This run uses the ASAP7 PDK with modified .lib files. The gates' delay, capacitance and power values were changed, so the results differ from those of the original ASAP7. The other PDK files (.lef, .gds, wire RC) are unchanged.

==> src/rtl/lcd_hd44780_driver.sv <==
// HD44780 20x4 character LCD driver: power-up init, E-strobe timing, busy waits,
// cursor tracking with automatic DDRAM re-addressing at the end of each row.
module lcd_hd44780_driver #(
    parameter int T_POWERUP = 750000,
    parameter int T_SETUP   = 2,
    parameter int T_PW      = 12,
    parameter int T_HOLD    = 2,
    parameter int T_EXEC    = 2500,
    parameter int T_CLEAR   = 100000,
    parameter int COLS      = 20,
    parameter int ROWS      = 4
) (
    input  logic       CLK,
    input  logic       Reset,
    input  logic       Escribir,
    input  logic [7:0] Dato_E_LCD,
    input  logic       Limpiar,
    output logic       Lista,
    output logic       LCD_RS,
    output logic       LCD_RW,
    output logic       LCD_E,
    output logic [7:0] LCD_DB,
    output logic       Init_Done,
    output logic [1:0] Fila
);

    typedef enum logic [2:0] {
        ST_POWERUP = 3'd0,
        ST_SETUP   = 3'd1,
        ST_PULSE   = 3'd2,
        ST_HOLD    = 3'd3,
        ST_EXEC    = 3'd4,
        ST_READY   = 3'd5
    } state_t;

    typedef enum logic [1:0] {
        OP_INIT  = 2'd0,
        OP_CLEAR = 2'd1,
        OP_CHAR  = 2'd2,
        OP_ADDR  = 2'd3
    } op_t;

    // Counter reload values: a wait of N cycles loads N-1 on entry and exits at zero.
    // POWERUP spends its first cycle arming the counter, hence the extra -1.
    localparam logic [19:0] LD_POWERUP = 20'(T_POWERUP - 2);
    localparam logic [19:0] LD_SETUP   = 20'(T_SETUP - 1);
    localparam logic [19:0] LD_PW      = 20'(T_PW - 1);
    localparam logic [19:0] LD_HOLD    = 20'(T_HOLD - 1);
    localparam logic [19:0] LD_EXEC    = 20'(T_EXEC - 1);
    localparam logic [19:0] LD_CLEAR   = 20'(T_CLEAR - 1);
    localparam logic [4:0]  COL_LAST   = 5'(COLS - 1);
    localparam logic [1:0]  ROW_LAST   = 2'(ROWS - 1);
    localparam logic [2:0]  INIT_LAST  = 3'd6;

    function automatic logic [7:0] init_cmd(input logic [2:0] idx);
        logic [7:0] cmd;
        case (idx)
            3'd0, 3'd1, 3'd2: cmd = 8'h38;
            3'd3:             cmd = 8'h0C;
            3'd4:             cmd = 8'h01;
            3'd5:             cmd = 8'h06;
            3'd6:             cmd = 8'h80;
            default:          cmd = 8'h80;
        endcase
        return cmd;
    endfunction

    function automatic logic [7:0] row_addr_cmd(input logic [1:0] row);
        logic [7:0] cmd;
        case (row)
            2'd0:    cmd = 8'h80;
            2'd1:    cmd = 8'hC0;
            2'd2:    cmd = 8'h94;
            2'd3:    cmd = 8'hD4;
            default: cmd = 8'h80;
        endcase
        return cmd;
    endfunction

    function automatic logic [1:0] next_row(input logic [1:0] row);
        logic [1:0] nxt;
        if (row == ROW_LAST) begin
            nxt = 2'd0;
        end else begin
            nxt = row + 2'd1;
        end
        return nxt;
    endfunction

    state_t      state_r, state_s;
    op_t         op_r, op_s;
    logic [19:0] cnt_r, cnt_s;
    logic [2:0]  idx_r, idx_s;
    logic [4:0]  col_r, col_s;
    logic [1:0]  fila_r, fila_s;
    logic        armed_r, armed_s;
    logic        rs_r, rs_s;
    logic [7:0]  db_r, db_s;
    logic        e_r, e_s;
    logic        lista_r, lista_s;
    logic        init_done_r, init_done_s;
    logic        rw_r;

    // Next-state, counter and bus logic for the whole controller.
    always_comb begin
        state_s     = state_r;
        op_s        = op_r;
        cnt_s       = cnt_r;
        idx_s       = idx_r;
        col_s       = col_r;
        fila_s      = fila_r;
        armed_s     = armed_r;
        rs_s        = rs_r;
        db_s        = db_r;
        lista_s     = 1'b0;
        init_done_s = init_done_r;

        case (state_r)
            ST_POWERUP: begin
                if (!armed_r) begin
                    armed_s = 1'b1;
                    cnt_s   = LD_POWERUP;
                end else if (cnt_r == 20'd0) begin
                    op_s    = OP_INIT;
                    idx_s   = 3'd0;
                    state_s = ST_SETUP;
                    cnt_s   = LD_SETUP;
                    rs_s    = 1'b0;
                    db_s    = init_cmd(3'd0);
                end else begin
                    cnt_s = cnt_r - 20'd1;
                end
            end
            ST_SETUP: begin
                if (cnt_r == 20'd0) begin
                    state_s = ST_PULSE;
                    cnt_s   = LD_PW;
                end else begin
                    cnt_s = cnt_r - 20'd1;
                end
            end
            ST_PULSE: begin
                if (cnt_r == 20'd0) begin
                    state_s = ST_HOLD;
                    cnt_s   = LD_HOLD;
                end else begin
                    cnt_s = cnt_r - 20'd1;
                end
            end
            ST_HOLD: begin
                if (cnt_r != 20'd0) begin
                    cnt_s = cnt_r - 20'd1;
                end else if (!rs_r && (db_r == 8'h01)) begin
                    state_s = ST_EXEC;
                    cnt_s   = LD_CLEAR;
                end else begin
                    state_s = ST_EXEC;
                    cnt_s   = LD_EXEC;
                end
            end
            ST_EXEC: begin
                if (cnt_r != 20'd0) begin
                    cnt_s = cnt_r - 20'd1;
                end else begin
                    case (op_r)
                        OP_INIT: begin
                            if (idx_r == INIT_LAST) begin
                                init_done_s = 1'b1;
                                col_s       = 5'd0;
                                fila_s      = 2'd0;
                                state_s     = ST_READY;
                            end else begin
                                idx_s   = idx_r + 3'd1;
                                state_s = ST_SETUP;
                                cnt_s   = LD_SETUP;
                                rs_s    = 1'b0;
                                db_s    = init_cmd(idx_r + 3'd1);
                            end
                        end
                        OP_CHAR: begin
                            // Row complete: move to the next row's DDRAM base ourselves.
                            if (col_r == COL_LAST) begin
                                col_s   = 5'd0;
                                fila_s  = next_row(fila_r);
                                op_s    = OP_ADDR;
                                state_s = ST_SETUP;
                                cnt_s   = LD_SETUP;
                                rs_s    = 1'b0;
                                db_s    = row_addr_cmd(next_row(fila_r));
                            end else begin
                                col_s   = col_r + 5'd1;
                                state_s = ST_READY;
                            end
                        end
                        OP_CLEAR: begin
                            col_s   = 5'd0;
                            fila_s  = 2'd0;
                            state_s = ST_READY;
                        end
                        default: begin
                            state_s = ST_READY;
                        end
                    endcase
                end
            end
            ST_READY: begin
                // Clear wins over a simultaneous character; the character waits.
                if (Limpiar) begin
                    op_s    = OP_CLEAR;
                    state_s = ST_SETUP;
                    cnt_s   = LD_SETUP;
                    rs_s    = 1'b0;
                    db_s    = 8'h01;
                end else if (Escribir) begin
                    lista_s = 1'b1;
                    op_s    = OP_CHAR;
                    state_s = ST_SETUP;
                    cnt_s   = LD_SETUP;
                    rs_s    = 1'b1;
                    db_s    = Dato_E_LCD;
                end else begin
                    state_s = ST_READY;
                end
            end
            default: begin
                state_s = ST_POWERUP;
                armed_s = 1'b0;
                cnt_s   = 20'd0;
            end
        endcase

        e_s = (state_s == ST_PULSE);
    end

    // State and output registers; Reset aborts any strobe at once.
    always_ff @(posedge CLK or posedge Reset) begin
        if (Reset) begin
            state_r     <= ST_POWERUP;
            op_r        <= OP_INIT;
            cnt_r       <= 20'd0;
            idx_r       <= 3'd0;
            col_r       <= 5'd0;
            fila_r      <= 2'd0;
            armed_r     <= 1'b0;
            rs_r        <= 1'b0;
            db_r        <= 8'h00;
            e_r         <= 1'b0;
            lista_r     <= 1'b0;
            init_done_r <= 1'b0;
            rw_r        <= 1'b0;
        end else begin
            state_r     <= state_s;
            op_r        <= op_s;
            cnt_r       <= cnt_s;
            idx_r       <= idx_s;
            col_r       <= col_s;
            fila_r      <= fila_s;
            armed_r     <= armed_s;
            rs_r        <= rs_s;
            db_r        <= db_s;
            e_r         <= e_s;
            lista_r     <= lista_s;
            init_done_r <= init_done_s;
            rw_r        <= 1'b0;
        end
    end

    assign Lista     = lista_r;
    assign LCD_RS    = rs_r;
    assign LCD_RW    = rw_r;
    assign LCD_E     = e_r;
    assign LCD_DB    = db_r;
    assign Init_Done = init_done_r;
    assign Fila      = fila_r;

endmodule

==> config.mk <==
export PLATFORM = asap7
export DESIGN_NAME = lcd_hd44780_driver
export DESIGN_NICKNAME = d
export VERILOG_FILES = /design/src/rtl/lcd_hd44780_driver.sv
export SDC_FILE = /design/constraint.sdc
export NUM_CORES = 1
export LEC_CHECK = 0
export ABC_CLOCK_PERIOD_IN_PS = 452
export BUFFER_PORTS_ARGS = -buffer_cell BUFx2_ASAP7_75t_R
export CAP_MARGIN = 0
export CORE_MARGIN = 1.2
export CORE_UTILIZATION = 60
export CORNER = TC
export DETAILED_ROUTE_END_ITERATION = 7
export PLACE_DENSITY = 0.79
export SYNTH_ARGS = -nofsm -noshare
export SYNTH_HDL_FRONTEND = slang
export SYNTH_SLANG_ARGS = --single-unit
export TC_NLDM_LIB_FILES = /design/modified/asap7sc7p5t_AO_RVT_TT_nldm_211120.lib /design/modified/asap7sc7p5t_INVBUF_RVT_TT_nldm_220122.lib /design/modified/asap7sc7p5t_OA_RVT_TT_nldm_211120.lib /design/modified/asap7sc7p5t_SIMPLE_RVT_TT_nldm_211120.lib /design/modified/asap7sc7p5t_SEQ_RVT_TT_nldm_220123.lib
==> constraint.sdc <==
# times in ps, capacitances in fF
create_clock -name CLK -period 452 [get_ports CLK]
set_clock_uncertainty 5 [all_clocks]
set_input_delay 90.4 -clock CLK [delete_from_list [all_inputs] [get_ports CLK]]
set_output_delay 90.4 -clock CLK [all_outputs]
set_load 2 [all_outputs]
==> asap7_excerpts/config.mk <==
# Some lines of asap7/config.mk
# The design's config.mk overrides what is set with ?=.
export DONT_USE_CELLS          = *x1p*_ASAP7* *xp*_ASAP7*
export DONT_USE_CELLS          += SDF* ICG*
export MIN_ROUTING_LAYER       ?= M2
export MIN_CLK_ROUTING_LAYER   ?= M4
export MAX_ROUTING_LAYER       ?= M7
==> asap7_excerpts/tech.lef <==
# Some lines of asap7/lef/asap7_tech_1x_201209.lef
LAYER M1
  TYPE ROUTING ;
  DIRECTION VERTICAL ;
  PITCH 0.036 ;
  WIDTH 0.018 ;
END M1
LAYER M2
  TYPE ROUTING ;
  DIRECTION HORIZONTAL ;
  WIDTH 0.018 ;
  PITCH 0.045 0.036 ;
END M2
LAYER M3
  TYPE ROUTING ;
  DIRECTION VERTICAL ;
  PITCH 0.036 ;
  WIDTH 0.018 ;
END M3
LAYER M4
  TYPE ROUTING ;
  DIRECTION HORIZONTAL ;
  PITCH 0.048 ;
  WIDTH 0.024 ;
END M4
LAYER M5
  TYPE ROUTING ;
  DIRECTION VERTICAL ;
  PITCH 0.048 ;
  WIDTH 0.024 ;
END M5
LAYER M6
  TYPE ROUTING ;
  DIRECTION HORIZONTAL ;
  PITCH 0.064 ;
  WIDTH 0.032 ;
END M6
LAYER M7
  TYPE ROUTING ;
  DIRECTION VERTICAL ;
  PITCH 0.064 ;
  WIDTH 0.032 ;
  TYPE ROUTING ;
  DIRECTION VERTICAL ;
END M7
# Some lines of asap7/lef/asap7sc7p5t_28_R_1x_220121a.lef
SITE asap7sc7p5t
  CLASS CORE ;
  SIZE 0.054 BY 0.270 ;
END asap7sc7p5t
==> asap7_excerpts/setRC.tcl <==
# Some lines of asap7/setRC.tcl
# kohm/um and fF/um, for estimates until the routed wires are extracted.
set_layer_rc -layer M2 -resistance 4.62311E-02 -capacitance 1.84542E-01
set_layer_rc -layer M3 -resistance 3.63251E-02 -capacitance 1.53955E-01
set_layer_rc -layer M4 -resistance 2.03083E-02 -capacitance 1.89434E-01
set_layer_rc -layer M5 -resistance 1.93005E-02 -capacitance 1.71593E-01
set_layer_rc -layer M6 -resistance 1.18619E-02 -capacitance 1.76146E-01
set_layer_rc -layer M7 -resistance 1.25311E-02 -capacitance 1.47030E-01
set_wire_rc -signal -resistance 3.23151E-02 -capacitance 1.73323E-01
set_wire_rc -clock -resistance 5.13971E-02 -capacitance 1.44549E-01
==> asap7_excerpts/modified/cells.lib <==
/* modified .lib: these are not the original PDK's values */
/* An excerpt, not the whole library; the values are the modified ones that the flow read. Cells:
   for some kinds of gate, the type with the most instances after synthesis of the first run. Some
   cells of the worst setup path after layout of the first run are included. Delay tables are given
   for some arcs of that path, cut to the rows and columns near its slews and loads. Where several
   tables fit an arc's edges, the slowest sets its delay; tables that set no delay on this path are
   left out. Further tables are examples, with their first few index points only. Units and nominal
   conditions, the same in each file, are given once. Everything else is left out. */
/* /design/modified/asap7sc7p5t_AO_RVT_TT_nldm_211120.lib (modified) */
library (asap7sc7p5t_AO_RVT_TT_nldm_211120) {
  delay_model : table_lookup;
  capacitive_load_unit (1,ff);
  leakage_power_unit : "1pW";
  time_unit : "1ps";
  voltage_unit : "1V";
  input_threshold_pct_fall : 50;
  input_threshold_pct_rise : 50;
  nom_voltage : 0.7;
  output_threshold_pct_fall : 50;
  output_threshold_pct_rise : 50;
  slew_lower_threshold_pct_fall : 10;
  slew_lower_threshold_pct_rise : 10;
  slew_upper_threshold_pct_fall : 90;
  slew_upper_threshold_pct_rise : 90;
  lu_table_template (delay_template_7x7_x1) {
    variable_1 : input_net_transition;
    variable_2 : total_output_net_capacitance;
  }
  power_lut_template (power_template_7x7_x1) {
    variable_1 : input_transition_time;
    variable_2 : total_output_net_capacitance;
  }
  cell (AO21x1_ASAP7_75t_R) {
    area : 0.08748;
    leakage_power () {
      value : 314.252;
    }
    pin (Y) {
      direction : output;
      function : "(A1 * A2) + (B)";
      internal_power () {
        related_pin : "B";
        when : "(!A1 * !A2)";
        rise_power (power_template_7x7_x1) {
          index_1 ("5, 10, 20");
          index_2 ("0.72, 1.44, 2.88");
          values ( \
            "0.118254, 0.122997, 0.126881", \
            "0.113387, 0.117862, 0.121888", \
            "0.108618, 0.11239, 0.11747" \
          );
        }
      }
    }
    pin (A1) {
      direction : input;
      capacitance : 0.45594;
    }
    pin (A2) {
      direction : input;
      capacitance : 0.467416;
    }
    pin (B) {
      direction : input;
      capacitance : 0.468004;
    }
  }
  cell (AOI21x1_ASAP7_75t_R) {
    area : 0.11664;
    pin (Y) {
      direction : output;
      function : "(!A1 * !B) + (!A2 * !B)";
      timing () {
        related_pin : "A2";
        timing_sense : negative_unate;
        timing_type : combinational;
        cell_rise (delay_template_7x7_x1) {
          index_1 ("10, 20");
          index_2 ("5.76, 11.52, 23.04");
          values ( \
            "21.2698, 36.4188, 66.6709", \
            "23.1164, 38.2633, 68.5331" \
          );
        }
      }
    }
    pin (A1) {
      direction : input;
      capacitance : 0.912266;
    }
    pin (A2) {
      direction : input;
      capacitance : 0.789897;
    }
    pin (B) {
      direction : input;
      capacitance : 0.930183;
    }
  }
}
/* /design/modified/asap7sc7p5t_INVBUF_RVT_TT_nldm_220122.lib (modified) */
library (asap7sc7p5t_INVBUF_RVT_TT_nldm_211120) {
  lu_table_template (delay_template_7x7_x1) {
    variable_1 : input_net_transition;
    variable_2 : total_output_net_capacitance;
  }
  cell (BUFx2_ASAP7_75t_R) {
    area : 0.0729;
    leakage_power () {
      value : 227.831;
    }
    pin (Y) {
      direction : output;
      function : "A";
      timing () {
        related_pin : "A";
        timing_sense : positive_unate;
        timing_type : combinational;
        cell_rise (delay_template_7x7_x1) {
          index_1 ("5, 10");
          index_2 ("1.44, 2.88");
          values ( \
            "11.4832, 13.7314", \
            "12.6886, 14.8896" \
          );
        }
      }
    }
    pin (A) {
      direction : input;
      capacitance : 0.598392;
    }
  }
  cell (INVx1_ASAP7_75t_R) {
    area : 0.04374;
    leakage_power () {
      value : 132.501;
    }
    pin (Y) {
      direction : output;
      function : "!A";
      timing () {
        related_pin : "A";
        timing_sense : negative_unate;
        timing_type : combinational;
        cell_fall (delay_template_7x7_x1) {
          index_1 ("20, 40, 80");
          index_2 ("1.44, 2.88, 5.76");
          values ( \
            "11.9031, 16.3775, 24.6503", \
            "15.8621, 21.879, 31.1936", \
            "21.1089, 29.545, 41.9568" \
          );
        }
      }
    }
    pin (A) {
      direction : input;
      capacitance : 0.539337;
    }
  }
}
/* /design/modified/asap7sc7p5t_OA_RVT_TT_nldm_211120.lib (modified) */
library (asap7sc7p5t_OA_RVT_TT_nldm_211120) {
  lu_table_template (delay_template_7x7_x1) {
    variable_1 : input_net_transition;
    variable_2 : total_output_net_capacitance;
  }
  cell (OA211x2_ASAP7_75t_R) {
    area : 0.11664;
    pin (Y) {
      direction : output;
      function : "(A1 * B * C) + (A2 * B * C)";
      timing () {
        related_pin : "C";
        timing_sense : positive_unate;
        timing_type : combinational;
        when : "(A1 * A2 * B)";
        cell_fall (delay_template_7x7_x1) {
          index_1 ("20, 40");
          index_2 ("1.44, 2.88");
          values ( \
            "35.7884, 39.2514", \
            "42.3079, 45.7658" \
          );
        }
      }
    }
    pin (A1) {
      direction : input;
      capacitance : 0.595472;
    }
    pin (A2) {
      direction : input;
      capacitance : 0.630628;
    }
    pin (B) {
      direction : input;
      capacitance : 0.480451;
    }
    pin (C) {
      direction : input;
      capacitance : 0.493434;
    }
  }
  cell (OA21x2_ASAP7_75t_R) {
    area : 0.10206;
    leakage_power () {
      value : 247.173;
    }
    pin (Y) {
      direction : output;
      function : "(A1 * B) + (A2 * B)";
    }
    pin (A1) {
      direction : input;
      capacitance : 0.676714;
    }
    pin (A2) {
      direction : input;
      capacitance : 0.713567;
    }
    pin (B) {
      direction : input;
      capacitance : 0.698638;
    }
  }
}
/* /design/modified/asap7sc7p5t_SIMPLE_RVT_TT_nldm_211120.lib (modified) */
library (asap7sc7p5t_SIMPLE_RVT_TT_nldm_211120) {
  lu_table_template (delay_template_7x7_x1) {
    variable_1 : input_net_transition;
    variable_2 : total_output_net_capacitance;
  }
  power_lut_template (power_template_7x7_x1) {
    variable_1 : input_transition_time;
    variable_2 : total_output_net_capacitance;
  }
  cell (AND2x2_ASAP7_75t_R) {
    area : 0.08748;
    leakage_power () {
      value : 271.113;
    }
    pin (Y) {
      direction : output;
      function : "(A * B)";
      timing () {
        related_pin : "A";
        timing_sense : positive_unate;
        timing_type : combinational;
        cell_fall (delay_template_7x7_x1) {
          index_1 ("20, 40, 80, 160");
          index_2 ("5.76, 11.52");
          values ( \
            "28.3991, 36.5854", \
            "34.0961, 42.2989", \
            "42.872, 51.1815", \
            "55.2401, 63.6602" \
          );
        }
      }
      internal_power () {
        related_pin : "B";
        rise_power (power_template_7x7_x1) {
          index_1 ("5, 10, 20");
          index_2 ("1.44, 2.88, 5.76");
          values ( \
            "0.323929, 0.338594, 0.353611", \
            "0.317673, 0.332177, 0.347537", \
            "0.306403, 0.31482, 0.328216" \
          );
        }
      }
    }
    pin (A) {
      direction : input;
      capacitance : 0.468826;
    }
    pin (B) {
      direction : input;
      capacitance : 0.510532;
    }
  }
  cell (AND2x4_ASAP7_75t_R) {
    area : 0.1458;
    pin (Y) {
      direction : output;
      function : "(A * B)";
      timing () {
        related_pin : "B";
        timing_sense : positive_unate;
        timing_type : combinational;
        cell_rise (delay_template_7x7_x1) {
          index_1 ("40, 80, 160");
          index_2 ("2.88, 5.76");
          values ( \
            "23.749, 26.8238", \
            "29.211, 32.3162", \
            "36.3181, 39.5923" \
          );
        }
      }
    }
    pin (A) {
      direction : input;
      capacitance : 0.992135;
    }
    pin (B) {
      direction : input;
      capacitance : 0.956824;
    }
  }
  cell (NAND2x1_ASAP7_75t_R) {
    area : 0.08748;
    leakage_power () {
      value : 229.913;
    }
    pin (Y) {
      direction : output;
      function : "(!A) + (!B)";
      timing () {
        related_pin : "A";
        timing_sense : negative_unate;
        timing_type : combinational;
        cell_rise (delay_template_7x7_x1) {
          index_1 ("5, 10, 20");
          index_2 ("0.72, 1.44");
          values ( \
            "6.22626, 8.00478", \
            "7.2555, 9.0924", \
            "9.45042, 11.2527" \
          );
        }
      }
    }
    pin (A) {
      direction : input;
      capacitance : 1.23773;
    }
    pin (B) {
      direction : input;
      capacitance : 1.23791;
    }
  }
  cell (NOR2x1_ASAP7_75t_R) {
    area : 0.08748;
    leakage_power () {
      value : 178.076;
    }
    pin (Y) {
      direction : output;
      function : "(!A * !B)";
      timing () {
        related_pin : "A";
        timing_sense : negative_unate;
        timing_type : combinational;
        cell_rise (delay_template_7x7_x1) {
          index_1 ("5, 10");
          index_2 ("0.72, 1.44, 2.88");
          values ( \
            "6.2674, 8.16202, 11.8945", \
            "7.28277, 9.19235, 12.9442" \
          );
        }
      }
    }
    pin (A) {
      direction : input;
      capacitance : 0.89121;
    }
    pin (B) {
      direction : input;
      capacitance : 0.90529;
    }
  }
  cell (OR3x1_ASAP7_75t_R) {
    area : 0.08748;
    leakage_power () {
      value : 124.471;
    }
    pin (Y) {
      direction : output;
      function : "(A) + (B) + (C)";
      timing () {
        related_pin : "A";
        timing_sense : positive_unate;
        timing_type : combinational;
        cell_rise (delay_template_7x7_x1) {
          index_1 ("5, 10, 20");
          index_2 ("0.72, 1.44, 2.88");
          values ( \
            "9.84548, 12.1101, 16.4137", \
            "11.0855, 13.3458, 17.6563", \
            "13.213, 15.4788, 19.794" \
          );
        }
      }
    }
    pin (A) {
      direction : input;
      capacitance : 0.544188;
    }
    pin (B) {
      direction : input;
      capacitance : 0.508817;
    }
    pin (C) {
      direction : input;
      capacitance : 0.50908;
    }
  }
  cell (TIEHIx1_ASAP7_75t_R) {
    area : 0.04374;
    leakage_power () {
      value : 1.11358;
    }
    pin (H) {
      direction : output;
      function : "1";
    }
  }
  cell (XNOR2x2_ASAP7_75t_R) {
    area : 0.16038;
    leakage_power () {
      value : 598.439;
    }
    pin (Y) {
      direction : output;
      function : "(A * B) + (!A * !B)";
      timing () {
        related_pin : "A";
        timing_sense : positive_unate;
        timing_type : combinational;
        when : "B";
        cell_rise (delay_template_7x7_x1) {
          index_1 ("5, 10");
          index_2 ("1.44, 2.88");
          values ( \
            "22.1207, 25.8538", \
            "23.287, 27.0197" \
          );
        }
      }
    }
    pin (A) {
      direction : input;
      capacitance : 0.797577;
    }
    pin (B) {
      direction : input;
      capacitance : 0.771085;
    }
  }
}
/* /design/modified/asap7sc7p5t_SEQ_RVT_TT_nldm_220123.lib (modified) */
library (asap7sc7p5t_SEQ_RVT_TT_nldm_220123) {
  lu_table_template (delay_template_7x7) {
    variable_1 : input_net_transition;
    variable_2 : total_output_net_capacitance;
  }
  power_lut_template (passive_power_template_7x1) {
    variable_1 : input_transition_time;
  }
  cell (DFFASRHQNx1_ASAP7_75t_R) {
    area : 0.37908;
    leakage_power () {
      value : 533.827;
    }
    pin (QN) {
      direction : output;
      function : "IQN";
      timing () {
        related_pin : "CLK";
        timing_sense : non_unate;
        timing_type : rising_edge;
        cell_rise (delay_template_7x7) {
          index_1 ("20, 40, 80");
          index_2 ("5.76, 11.52");
          values ( \
            "43.7824, 56.4179", \
            "46.6831, 59.306", \
            "50.7923, 63.4244" \
          );
        }
      }
    }
    pin (CLK) {
      direction : input;
      capacitance : 0.379577;
      internal_power () {
        when : "(!D * !RESETN * !SETN * !QN)";
        rise_power (passive_power_template_7x1) {
          index_1 ("5, 10, 20");
          values ( \
            "0.499316, 0.493882, 0.484756" \
          );
        }
      }
    }
    pin (D) {
      direction : input;
      capacitance : 0.460577;
    }
    pin (RESETN) {
      direction : input;
      capacitance : 0.606628;
    }
    pin (SETN) {
      direction : input;
      capacitance : 0.885149;
    }
    ff (IQN,IQNN) {
      clear : "!SETN";
      clocked_on : "CLK";
      next_state : "!D";
      preset : "!RESETN";
    }
  }
}
(results with the modified .lib)
Word level (Yosys, flattened, before mapping):

Index checks and enable logic that the tools add are counted.
W data, S select, Z words.

* reduce and logical (&&, ||, !) cells: 20
* multiplexer cells: 72
* eq/ne operators: 36
* $add $sub $neg: 4
* bitwise gates (word level): 1

Operator list (count)
* $mux W20: 9
* $pmux W20 S6: 1
* $pmux W8 S4: 2
* $mux W8: 7
* $mux W3: 15
* $pmux W20 S2: 1
* $mux W2: 13
* $pmux W8 S3: 1
* $logic_not A20 Y1: 1
* $reduce_bool A20 Y1: 1
* $sub A20 B1 Y20 const B: 1
* $pmux W3 S6: 1
* $mux W17: 1
* $ne A2 B2 Y1 const B: 8
* $pmux W8 S2: 1
* $eq A3 B2 Y1 const B: 5
* $eq A3 B3 Y1 const B: 5
* $pmux W5 S3: 1
* $pmux W2 S3: 2
* $pmux W3 S2: 2
* $reduce_and A4 Y1: 3
* $mux W1: 10
* $mux W5: 2
* $ne A3 B3 Y1 const B: 3
* other kinds (27): 37

* bits of input ports: 12
* flip-flop bits (word level): 48
* output and inout bits: 15
* logic and storage cells: 145

Depth between registers and ports, before layout:

Gate-level depths: netlist of the first run.

* word-level depth: 12
* depth in mapped cells: 10
* gate-level depth less buffers: 6

Worst setup path after synthesis of the first run:

Ideal clock, no wire load.

* kind: register to register
* from: reg cnt_r[1]
* to: reg cnt_r[5]
* stages on the path, launching flop included: 10
* buffers on the path: 3
* data arrival time: 214.0 ps
* setup slack: 223.6 ps
* path through: DFFASRHQNx1 > AND5x2 > AND2x4 > AND4x2 > BUFx6f > AOI21x1 > BUFx6f > OAI21x1 > AO221x1 > BUFx3

* longest elaborated chain between the ends: 4
* elaborated cells on any way between the ends: 13
* classes of those cells: 1 x add/sub; 3 x eq/ne; 6 x mux; 3 x reduce/logical

Ends and longest elaborated chain
* from (decl): RTL line 92 `logic [19:0] cnt_r, cnt_s;`
* from (signal assigned): RTL line 254 `cnt_r <= cnt_s;`
* $sub A20 B1 Y20 / $logic_not A20 Y1 (equally long branches)
* $mux W20: RTL line 123, 143
* $mux W20: RTL line 120 `if (!armed_r) begin`
* $pmux W20 S6: RTL line 118 `case (state_r)`

Parallel ways exist; a longest one is shown, timed or not.
A chain may end at the register's enable or synchronous reset.

Final worst setup path of the first run:

* from: reg state_r[2]
* to: reg cnt_r[3]

* longest elaborated chain between the ends: 3
* elaborated cells on any way between the ends: 12
* classes of those cells: 9 x eq/ne; 1 x mux; 2 x reduce/logical

Ends and longest elaborated chain
* from (decl): RTL line 90 `state_t state_r, state_s;`
* from (signal assigned): RTL line 252 `state_r <= state_s;`
* $eq A3 B3 Y1: RTL line 118
* $ne A4 B3 Y1 (no line), or another cell as far along
* $reduce_and A4 Y1 (no line)

Parallel ways exist; a longest one is shown, timed or not.

Use of the excerpt's cells after synthesis of the first run:

Cells by type
* DFFASRHQNx1: count 48, area 18.196 um^2
* INVx1: count 41, area 1.793 um^2
* AO21x1: count 27, area 2.362 um^2
* AND2x2: count 24, area 2.100 um^2
* NAND2x1: count 23, area 2.012 um^2
* OA21x2: count 20, area 2.041 um^2
* OR3x1: count 17, area 1.487 um^2
* BUFx2: count 15, area 1.094 um^2
* NOR2x1: count 12, area 1.050 um^2
* AOI21x1: count 8, area 0.933 um^2
* XNOR2x2: count 5, area 0.802 um^2
* OA211x2: count 3, area 0.350 um^2
* AND2x4: count 2, area 0.292 um^2
* TIEHIx1: count 1, area 0.044 um^2
* other types (28): count 94, area 11.081 um^2
* total: count 340, area 45.635 um^2

Worst setup path after layout of the first run, arc by arc:

With extracted wires. A load is pins plus wire; the timer also models wire resistance, so a delay can differ from the table's value at that load.

* kind: register to register
* clock arrival at the launching flip-flop: 35.4 ps

Arcs
* DFFASRHQNx1: pins CLK->QN, edges rise->rise, input wire delay 0.0 ps, slew at the input 23.5 ps, fanout 15, load 10.89 fF, arc delay 55.0 ps
* INVx1: pins A->Y, edges rise->fall, input wire delay 1.1 ps, slew at the input 57.9 ps, fanout 7, load 5.47 fF, arc delay 34.8 ps
* AND2x2: pins A->Y, edges fall->fall, input wire delay 0.2 ps, slew at the input 44.0 ps, fanout 9, load 6.32 fF, arc delay 35.5 ps
* OA211x2: pins C->Y, edges fall->fall, input wire delay 0.6 ps, slew at the input 23.3 ps, fanout 3, load 2.15 fF, arc delay 38.5 ps
* AOI21x1: pins A2->Y, edges fall->rise, input wire delay 0.2 ps, slew at the input 15.4 ps, fanout 12, load 15.04 fF, arc delay 45.0 ps
* AND2x4: pins B->Y, edges rise->rise, input wire delay 1.2 ps, slew at the input 97.2 ps, fanout 1, load 0.50 fF, arc delay 28.1 ps
* AO22x2: pins B1->Y, edges rise->rise, input wire delay 0.0 ps, slew at the input 8.0 ps, fanout 1, load 0.52 fF, arc delay 13.3 ps

* data arrival time: 289.0 ps
* required time: 473.0 ps
* setup slack: 184.0 ps

(results with the modified .lib)
==> results of run 1 <==
## registers in the layout, summed over array words and instances, names as in the netlist
signal     count
LCD_E          1
Fila           2
Lista          1
LCD_DB         8
LCD_RS         1
state_r        3
cnt_r         20
armed_r        1
op_r           2
idx_r          3
Init_Done      1
col_r          5
## worst max-delay path, cell delays in order, from the launching register on
cell and delay, ps:
DFFASRHQNx1 55, INVx1 35, AND2x2 35, OA211x2 38
AOI21x1 45, AND2x4 28, AO22x2 13
## power by group
group / leakage (nW) / total, W / switching, W / internal, W
sequential: 14.4 / 0.000152 / 0.000000508 / 0.000151
clock: 0.958 / 0.0000504 / 0.0000328 / 0.0000176
combinational: 66.0 / 0.00000893 / 0.00000594 / 0.00000292
total: 81.4 / 0.000211 / 0.0000392 / 0.000172
## routing by layer
| metal | part of all wire | track usage | up-vias |
|---|---|---|---|
| M4 | 0.15 | 0.02567 | 15 |
| M1 | - | - | 1242 |
| M6 | 0 | 0 | 0 |
| M3 | 0.45 | 0.1466 | 280 |
| M5 | 0.016 | 0.01615 | 0 |
| M2 | 0.39 | 0.2257 | 1769 |
| M7 | 0 | 0 | - |
## area by class of cell
cell class,instances,share of cell area
flip-flops and latches,48,0.3632
clock inverters,2,0.001746
inverters,43,0.03842
clock buffers,6,0.009604
repair buffers,26,0.03813
well taps,62,0.03609
tie cells,49,0.04278
multi-input cells,225,0.4700
## metrics by stage
stage | setup slack, ps | power (W)
after detailed placement | 189.0 | 0.0001657
after global placement | 192.8 | 0.0001656
after floorplan | 223.6 | 0.0001630
after CTS | 185.0 | 0.0002128
final | 184.0 | 0.0002113
after global routing | 175.6 | 0.0002167
## cells by family after synthesis
logic type,after synthesis,share of synthesized area
compound gates,90,0.2243
xor+xnor,8,0.02843
other cells,2,0.001917
simple gates,127,0.2633
buf+inv,65,0.08339
flops,48,0.3987
## cell usage in the layout, fill, tap and decap left out, drive strengths merged, types with 11 or more instances in the layout
cell / n
NAND2: 23
AO21: 27
AND3: 18
INV: 45
NOR2: 12
AND2: 26
AO221: 11
TIEHI: 48
DFFASRHQN: 48
OR3: 17
OA21: 20
BUF: 32
## final timing paths
| path | start | end | slack, ps | cells past startpoint |
|---|---|---|---|---|
| min reg2reg | Init_Done$_DFFE_PP0P_ | Init_Done$_DFFE_PP0P_ | 26 | 1 |
| max | state_r[2]$_DFF_PP0_ | cnt_r[3]$_DFFE_PP0P_ | 184 | 6 |
| min | Init_Done$_DFFE_PP0P_ | Init_Done$_DFFE_PP0P_ | 26 | 1 |
| min in group asynchronous | Reset | cnt_r[7]$_DFFE_PP0P_ | 81 | 3 |
| max reg2reg | state_r[2]$_DFF_PP0_ | cnt_r[3]$_DFFE_PP0P_ | 184 | 6 |
| max in group asynchronous | Reset | Fila[0]$_DFFE_PP0P_ | 335 | 3 |
==> flow_summary.json, run 1 <==
{
  "arrival_ps": 289,
  "synth.most_common_cell": "DFFASRHQNx1",
  "synth-main-ff-cell": "DFFASRHQNx1",
  "timing.fmax_mhz": 3732,
  "worst_pin_slew_ps": 97.61,
  "setup-tns-final_ps": 0,
  "relative_slew_slack": 0.6950,
  "clock_sink_count": 48,
  "holdCritPathClass": "reg -> reg",
  "buffer_count_from_post_cts_setup_fixing": 0,
  "synth_warnings": 1,
  "dr.first_iter.drc_count": 144,
  "fp-row-count": 31,
  "fin_crit_sh": 0.5929,
  "detail_route.wirelength_um": 834,
  "syn_area_um2": 45.64,
  "post_route_non_filler_standard_cell_count": 461,
  "netlist.top_cell.by_area": "DFFASRHQNx1",
  "wl_m3_um": 376,
  "route.layer.m2.wl_um": 322,
  "yosys_register_bits": 48,
  "place.detailed.hpwl_um": 634.5,
  "clock_latency_ps": 36,
  "floorplan.die.width_um": 11.12,
  "grt_pass1_wl_um": 1362,
  "post_cts_resize_count": 0,
  "cts_inserted_buffers": 5,
  "route.detailed.drc": 0,
  "initial_utilization": 0.6310,
  "dpl-instance-area_um2": 49.53,
  "run_status": "complete, no violations",
  "final_area_um2": 50.10,
  "worst_ep_required_time_ps": 473,
  "synthDistinctLibCells": 42,
  "post_synth_most_frequent_cells": "48 x DFFASRHQNx1, 41 x INVx1, 27 x AO21x1, 24 x AND2x2, 23 x NAND2x1",
  "grt_overflow": 0,
  "n_antenna_cell": 0,
  "floorplan.die_area_um2": 123.7,
  "max_cap_violations": 0,
  "die_h_um": 11.12,
  "final_layout_size_suffix_gt1_frac": 0.2657,
  "startpoint_to_endpoint_class_of_the_critical_path": "reg -> reg",
  "ctsHoldBuffers": 0,
  "synth_seq_area_share": 0.3987,
  "regArea_um2": 18.20,
  "finalHoldViolCount": 0,
  "port_buffers": 25,
  "pin_count_of_the_biggest_net_entering_global_routing": 49,
  "clkSlewWorstSetupHoldPaths_ps": 23,
  "setup_viol": 0,
  "m4_length_um": 122,
  "cts_max_level": 2,
  "rsz0062_at_grt": "no",
  "floorplan.io_pins": 27,
  "drv_slew": 0,
  "detailroute.via_count": 3306,
  "clock_tree.buffer_depth": 2,
  "wire_per_inst_um": 1.809,
  "worst_ir_drop_vdd_v": 0.001311,
  "utilization": 0.6927,
  "tritoncts": "built",
  "type_of_origin_of_the_critical_path": "flip-flop",
  "drtPass1Iterations": 4,
  "vias_in_the_first_global_route": 2810,
  "post_drt_via_cell_ratio": 7.171,
  "p_leak_nw": 81.41,
  "whs_ps": 25.65,
  "synthesis.instances": 340,
  "multiInputGateArea_um2": 23.55,
  "grt_use_total": 0.08403,
  "synthDominantCellAreaShare": 0.3987,
  "route.antenna.remaining_nets": 0,
  "synthTopCellsByArea": "DFFASRHQNx1 40%, AO21x1 5.2%, AND2x2 4.6%",
  "post_synth.cell_area_avg_um2": 0.1342,
  "fill_cells": 397,
  "coreArea_um2": 72.32,
  "finalNetCount": 410,
  "async_flop_share": 1.000,
  "worstPathMaxFanout": 15,
  "dp.cells": 453,
  "p_per_area_nw_per_um2": 4218,
  "synthToLayoutAreaGrowth_pct": 9.777,
  "cts_root_buffer": "BUFx2",
  "crit_path_end_kind": "flip-flop",
  "layout_min_cycle_time_ps": 268.0,
  "routabilityCongestion": 0.5889
}
No activity file was read; power rests on OpenSTA's default activity.
==> run 2: changes to the inputs <==
--- a/config.mk
+++ b/config.mk
@@ -5,7 +5,7 @@
 export SDC_FILE = /design/constraint.sdc
 export NUM_CORES = 1
 export LEC_CHECK = 0
-export ABC_CLOCK_PERIOD_IN_PS = 452
+export ABC_CLOCK_PERIOD_IN_PS = 270
 export BUFFER_PORTS_ARGS = -buffer_cell BUFx2_ASAP7_75t_R
 export CAP_MARGIN = 0
 export CORE_MARGIN = 1.2
==> constraint.sdc (replaced) <==
# times in ps, capacitances in fF
create_clock -name CLK -period 270 [get_ports CLK]
set_clock_uncertainty 5 [all_clocks]
set_input_delay 54 -clock CLK [delete_from_list [all_inputs] [get_ports CLK]]
set_output_delay 54 -clock CLK [all_outputs]
set_load 2 [all_outputs]
(results with the modified .lib)
==> flow_summary.json, run 2 (synthesis gave the netlist of run 1 again) <==
{
  "run_status": "complete, no violations",
  "pin_count_of_the_biggest_net_entering_global_routing": 49,
  "clock_tree.buffer_depth": 2,
  "place.detailed.hpwl_um": 617.3,
  "cts_max_level": 2,
  "grt_use_total": 0.08237,
  "holdCritPathClass": "reg -> reg",
  "largest_register_ffs": 20,
  "die_h_um": 11.12,
  "crit_top_cell": "AND2x4",
  "worst_hold_path.endpoint": "Init_Done$_DFFE_PP0P_",
  "arrival_ps": 276,
  "worstPathCellList": "AND5x2, AND2x4, AND4x2, AOI21x1, AND2x4, AO22x2",
  "grt.m4_usage": 0.01819,
  "detail_route.wirelength_um": 831,
  "wl_m3_um": 382,
  "worst_pin_slew_ps": 98.60,
  "finalNetCount": 416,
  "reg2reg_slack_ps": 23,
  "holdCritStartpoint": "Init_Done$_DFFE_PP0P_",
  "mostFrequentLayoutCells": "48 x DFFASRHQNx1, 48 x TIEHIx1, 41 x INVx1",
  "route.detailed.drc": 0,
  "vias_in_the_first_global_route": 2839,
  "final_layout_size_suffix_gt1_frac": 0.2815,
  "finalHoldViolCount": 0,
  "critical_path.reg2reg.endpoint": "cnt_r[3]$_DFFE_PP0P_",
  "cts_root_buffer": "BUFx2",
  "port_buffers": 25,
  "largest_register": "cnt_r",
  "n_antenna_cell": 0,
  "ctsHoldBuffers": 0,
  "tritoncts": "built",
  "drtPass1Iterations": 4,
  "hold_crit_depth": 1,
  "grt_use_m3": 0.1524,
  "crit-reg2reg-launch": "cnt_r[0]$_DFFE_PP0P_",
  "m4_length_um": 95,
  "fin_ws_ps": 22.74,
  "setup-tns-final_ps": 0,
  "rr_worst_depth": 6,
  "worstPathMaxFanout": 12,
  "m2_usage": 0.2181,
  "route.layer.m2.wl_um": 337,
  "clock_sink_count": 48,
  "worst_ep_required_time_ps": 299,
  "gr-max-usage-layer": "M2",
  "timing.critical_path.slowest_stage_cell": "DFFASRHQNx1",
  "coreArea_um2": 72.32,
  "rsz0062_at_grt": "no",
  "drv_slew": 0,
  "initial_utilization": 0.6310,
  "p_leak_nw": 83.78,
  "crit_path_end_kind": "flip-flop",
  "fin_crit_sh": 0.9158,
  "dr.first_iter.drc_count": 100,
  "clkSlewWorstSetupHoldPaths_ps": 27,
  "synthToLayoutAreaGrowth_pct": 11.09,
  "wire_per_inst_um": 1.779,
  "fp-row-count": 31,
  "preCtsSetupSlack_ps": 30.76,
  "clock_latency_ps": 37,
  "floorplan.io_pins": 27,
  "cpLargestDelayFamily": "simple AND/OR/NAND/NOR gates",
  "floorplan.die_area_um2": 123.7,
  "timing.fmax_mhz": 4044,
  "critPathMaxStageDelay_ps": 46,
  "post_drt_via_cell_ratio": 7.128,
  "route.antenna.remaining_nets": 0,
  "routabilityCongestion": 0.5434,
  "floorplan.die.width_um": 11.12,
  "startpoint_to_endpoint_class_of_the_critical_path": "reg -> reg",
  "p_per_area_nw_per_um2": 7132,
  "worstPathBufferInverterCount": 0,
  "layout_min_cycle_time_ps": 247.3,
  "post_cts_resize_count": 0,
  "relative_slew_slack": 0.6919,
  "detailroute.via_count": 3329,
  "grt_overflow": 0,
  "setup_viol": 0,
  "cts_inserted_buffers": 5,
  "type_of_origin_of_the_critical_path": "flip-flop",
  "grt_pass1_wl_um": 1345,
  "max_cap_violations": 0,
  "buffer_count_from_post_cts_setup_fixing": 0,
  "worst_ir_drop_vdd_v": 0.002037
}
-- run 2: cell count changes in the layout (fill, tap and decap cells not counted), sizes merged --
cell | previous run | this run
BUF | 32 | 38
-- run 2: worst reg2reg max path: stages (launching register included) --
cell         delay [ps]
DFFASRHQNx1          46
AND5x2               42
AND2x4               27
AND4x2               40
AOI21x1              37
AND2x4               32
AO22x2               17
-- run 2: power breakdown --
part           switching (W)  internal, W
registers        0.000000835     0.000253
logic             0.00000991   0.00000490
clock network      0.0000618    0.0000308
total              0.0000726     0.000289
-- run 2: cell type report --
type	instances	area, um2
Clock buffer	6	0.4811
Inverter	43	1.925
Tap cell	62	1.808
Tie cell	49	2.143
Timing Repair Buffer	32	2.435
Sequential cell	48	18.20
Multi-Input combinational cell	225	23.55
Clock inverter	2	0.1604
Fill cell	408	21.62
-- run 2: layer usage --
metal,up-vias,part of all wire
M7,-,0
M6,0,0
M5,0,0.019
M4,18,0.11
M3,211,0.46
M2,1846,0.41
M1,1254,-
-- run 2: stage by stage --
step / power (W) / instances / cell area (um2) / util / hold WS (ps)
3_5_place_dp: 0.0002773 / 459 / 50.05 / 0.6921 / 26.36
2_1_floorplan: 0.0002729 / 387 / 47.69 / - / 24.46
4_1_cts: 0.0003627 / 467 / 50.69 / 0.7010 / 25.90
5_1_grt: 0.0003699 / 467 / 50.69 / 0.7010 / 26.40
6_report: 0.0003615 / 467 / 50.69 / 0.7010 / 25.61
3_3_place_gp: 0.0002772 / 459 / 50.05 / 0.6921 / 25.47
-- run 2: worst max-delay path by stage --
stage	cells past startpoint	from	end
2_1_floorplan	9	cnt_r[1]$_DFFE_PP0P_	cnt_r[5]$_DFFE_PP0P_
3_3_place_gp	6	cnt_r[0]$_DFFE_PP0P_	cnt_r[3]$_DFFE_PP0P_
3_5_place_dp	6	cnt_r[0]$_DFFE_PP0P_	cnt_r[3]$_DFFE_PP0P_
4_1_cts	6	cnt_r[0]$_DFFE_PP0P_	cnt_r[3]$_DFFE_PP0P_
5_1_grt	6	cnt_r[0]$_DFFE_PP0P_	cnt_r[3]$_DFFE_PP0P_
6_report	6	cnt_r[0]$_DFFE_PP0P_	cnt_r[3]$_DFFE_PP0P_
==> run 3: changes to the inputs <==
--- a/config.mk
+++ b/config.mk
@@ -5,14 +5,15 @@
 export SDC_FILE = /design/constraint.sdc
 export NUM_CORES = 1
 export LEC_CHECK = 0
+export ABC_AREA = 1
 export ABC_CLOCK_PERIOD_IN_PS = 270
 export BUFFER_PORTS_ARGS = -buffer_cell BUFx2_ASAP7_75t_R
 export CAP_MARGIN = 0
 export CORE_MARGIN = 1.2
-export CORE_UTILIZATION = 60
+export CORE_UTILIZATION = 55
 export CORNER = TC
 export DETAILED_ROUTE_END_ITERATION = 7
-export PLACE_DENSITY = 0.79
+export PLACE_DENSITY = 0.73
 export SYNTH_ARGS = -nofsm -noshare
 export SYNTH_HDL_FRONTEND = slang
 export SYNTH_SLANG_ARGS = --single-unit
(results with the modified .lib)
==> flow_summary.json, run 3 <==
{
  "timing.fmax_mhz": 4572,
  "floorplan.io_pins": 27,
  "mostFrequentLayoutCell": "INVx1",
  "drtPass1Iterations": 2,
  "initial_utilization": 0.5676,
  "arrival_ps": 240,
  "pin_count_of_the_biggest_net_entering_global_routing": 49,
  "largest_register": "cnt_r",
  "wire_per_inst_um": 1.596,
  "floorplan.die.width_um": 12.11,
  "route.antenna.remaining_nets": 0,
  "dpl-instance-area_um2": 57.24,
  "yosys_register_bits": 48,
  "finalNetCount": 486,
  "async_flop_share": 1.000,
  "clock_tree.buffer_depth": 2,
  "reg2reg_slack_ps": 51,
  "relative_slew_slack": 0.7109,
  "die_h_um": 12.11,
  "run_status": "complete, no violations",
  "layout_min_cycle_time_ps": 218.7,
  "tritoncts": "built",
  "fp-row-count": 35,
  "critical_path_depth": 7,
  "n_antenna_cell": 0,
  "worstPathBufferInverterCount": 0,
  "post_cts_resize_count": 0,
  "mostFrequentLayoutCells": "64 x INVx1, 56 x NOR2x1, 55 x AOI21x1",
  "endpoint": "LCD_DB[7]$_DFFE_PP0P_",
  "crit_top_cell": "NAND2x2",
  "synth_warnings": 1,
  "detailroute.via_count": 3380,
  "largest_register_ffs": 20,
  "detail_route.wirelength_um": 870,
  "setup-tns-final_ps": 0,
  "cts_root_buffer": "BUFx2",
  "buffer_count_from_post_cts_setup_fixing": 0,
  "worstPathCellList": "NAND2x2, NOR2x2, NAND2x2, NOR3x2, NOR2x1, AOI211x1, AOI21x1",
  "worst_pin_slew_ps": 92.52,
  "synth_seq_area_share": 0.3510,
  "max_cap_violations": 0,
  "setup_viol": 0,
  "critPathMaxStageDelay_ps": 47,
  "dr.first_iter.drc_count": 47,
  "post_drt_via_cell_ratio": 6.202,
  "syn_area_um2": 51.85,
  "final_area_um2": 57.82,
  "m4_length_um": 56,
  "route.detailed.drc": 0,
  "worst_setup_path_startpoint": "cnt_r[0]$_DFFE_PP0P_",
  "synthTopCellsByArea": "DFFASRHQNx1 35%, AOI21x1 12%, NOR2x1 9.4%",
  "worst_ep_required_time_ps": 291,
  "synthDominantCellAreaShare": 0.3510,
  "clock_latency_ps": 37,
  "clock_sink_count": 48,
  "floorplan.die_area_um2": 146.6,
  "port_buffers": 25,
  "type_of_origin_of_the_critical_path": "flip-flop",
  "rsz0062_at_grt": "no",
  "grt_overflow": 0,
  "synthToLayoutAreaGrowth_pct": 11.53,
  "vias_in_the_first_global_route": 3228,
  "grt_use_total": 0.07612,
  "whs_ps": 25.81,
  "critical_path.reg2reg.endpoint": "LCD_DB[7]$_DFFE_PP0P_",
  "p_per_area_nw_per_um2": 10790,
  "post_synth.cell_area_avg_um2": 0.1293,
  "rr_worst_depth": 7,
  "p_leak_nw": 97.71,
  "fin_crit_sh": 0.8101,
  "route.layer.m2.wl_um": 322,
  "utilization": 0.6330,
  "wl_m3_um": 468,
  "routabilityCongestion": 0.5173,
  "final_layout_size_suffix_gt1_frac": 0.1916,
  "cts_inserted_buffers": 5,
  "coreArea_um2": 91.34,
  "post_synth_most_frequent_cells": "64 x INVx1, 56 x NOR2x1, 55 x AOI21x1, 52 x NAND2x1, 48 x DFFASRHQNx1",
  "synth.most_common_cell": "INVx1",
  "holdCritPathClass": "in -> reg",
  "drv_slew": 0,
  "worstPathMaxFanout": 13,
  "crit_path_end_kind": "flip-flop",
  "ctsHoldBuffers": 0,
  "finalHoldViolCount": 0,
  "timing.critical_path.slowest_stage_cell": "AOI211x1",
  "synthDistinctLibCells": 34,
  "clkSlewWorstSetupHoldPaths_ps": 27,
  "netlist.top_cell.by_area": "DFFASRHQNx1",
  "cts_max_level": 2,
  "place.detailed.hpwl_um": 674,
  "synthesis.instances": 401,
  "startpoint_to_endpoint_class_of_the_critical_path": "reg -> reg",
  "crit-reg2reg-launch": "cnt_r[0]$_DFFE_PP0P_",
  "worst_ir_drop_vdd_v": 0.006330,
  "grt_pass1_wl_um": 1493,
  "cpLargestDelayFamily": "simple AND/OR/NAND/NOR gates",
  "synth-main-ff-cell": "DFFASRHQNx1"
}
==> run 3: changes by cell type after synthesis, sizes merged, moves of 13 or more <==
cell	before	now
NAND2	23	57
INV	43	71
NOR2	12	64
AND2	26	8
OA21	20	4
AOI21	8	55
OR3	17	4
BUF	22	8
==> run 3: metal layers <==
layer  track usage  up-vias  share of wire
M1               -     1355              -
M2          0.1677     1866           0.37
M3          0.1668      135           0.54
M4         0.01533       24          0.064
M5         0.01747        0          0.026
M6               0        0              0
M7               0        -              0
==> run 3: worst min path at each step <==
stage	to	cells past startpoint	from	slack [ps]
final	LCD_DB[7]$_DFFE_PP0P_	3	Dato_E_LCD[7]	26
after global routing	LCD_DB[6]$_DFFE_PP0P_	3	Dato_E_LCD[6]	25
after CTS	LCD_DB[7]$_DFFE_PP0P_	3	Dato_E_LCD[7]	25
after detailed placement	cnt_r[5]$_DFFE_PP0P_	1	cnt_r[5]$_DFFE_PP0P_	30
after global placement	cnt_r[5]$_DFFE_PP0P_	1	cnt_r[5]$_DFFE_PP0P_	30
after floorplan	cnt_r[5]$_DFFE_PP0P_	1	cnt_r[5]$_DFFE_PP0P_	28
==> run 3: stage by stage <==
stage | total power (W) | setup WS, ps | cells
3_3_place_gp | 0.0005442 | 58.28 | 537
3_5_place_dp | 0.0005456 | 54.11 | 537
2_1_floorplan | 0.0005293 | 95.68 | 448
4_1_cts | 0.0006275 | 53.55 | 545
5_1_grt | 0.0006437 | 39.33 | 545
6_report | 0.0006241 | 51.28 | 545
==> run 3: area by class of cell <==
type	instances	area, um2
clock buffer	5	0.3645
clock inverter	3	0.2187
fill	542	33.52
inverter	71	3.266
multi-input combinational	272	29.60
sequential	48	18.20
tap	70	2.041
tie	49	2.143
timing repair buffer	27	1.997
==> run 3: logic make-up (layout without fill, tap and decap cells) <==
kind of cell | Yosys count | count (layout) | share of synthesized area
simple gates | 160 | 160 | 0.3068
other cells | 2 | 49 | 0.001687
buf+inv | 79 | 106 | 0.07649
compound gates | 98 | 98 | 0.2208
xor+xnor | 14 | 14 | 0.04331
flops | 48 | 48 | 0.3510
==> run 3: tightest hold or removal path, cell delays in order <==
cell and delay [ps]:
BUFx2 10, AOI22x1 7, AOI21x1 5
==> run 3: report_power, final <==
part	switching [W]	internal (W)	total (W)	leakage, nW
sequential	0.0000277	0.000321	0.000349	13.9
clock	0.0000626	0.0000258	0.0000884	1.17
combinational	0.0000901	0.0000964	0.000187	82.6
total	0.000180	0.000444	0.000624	97.7
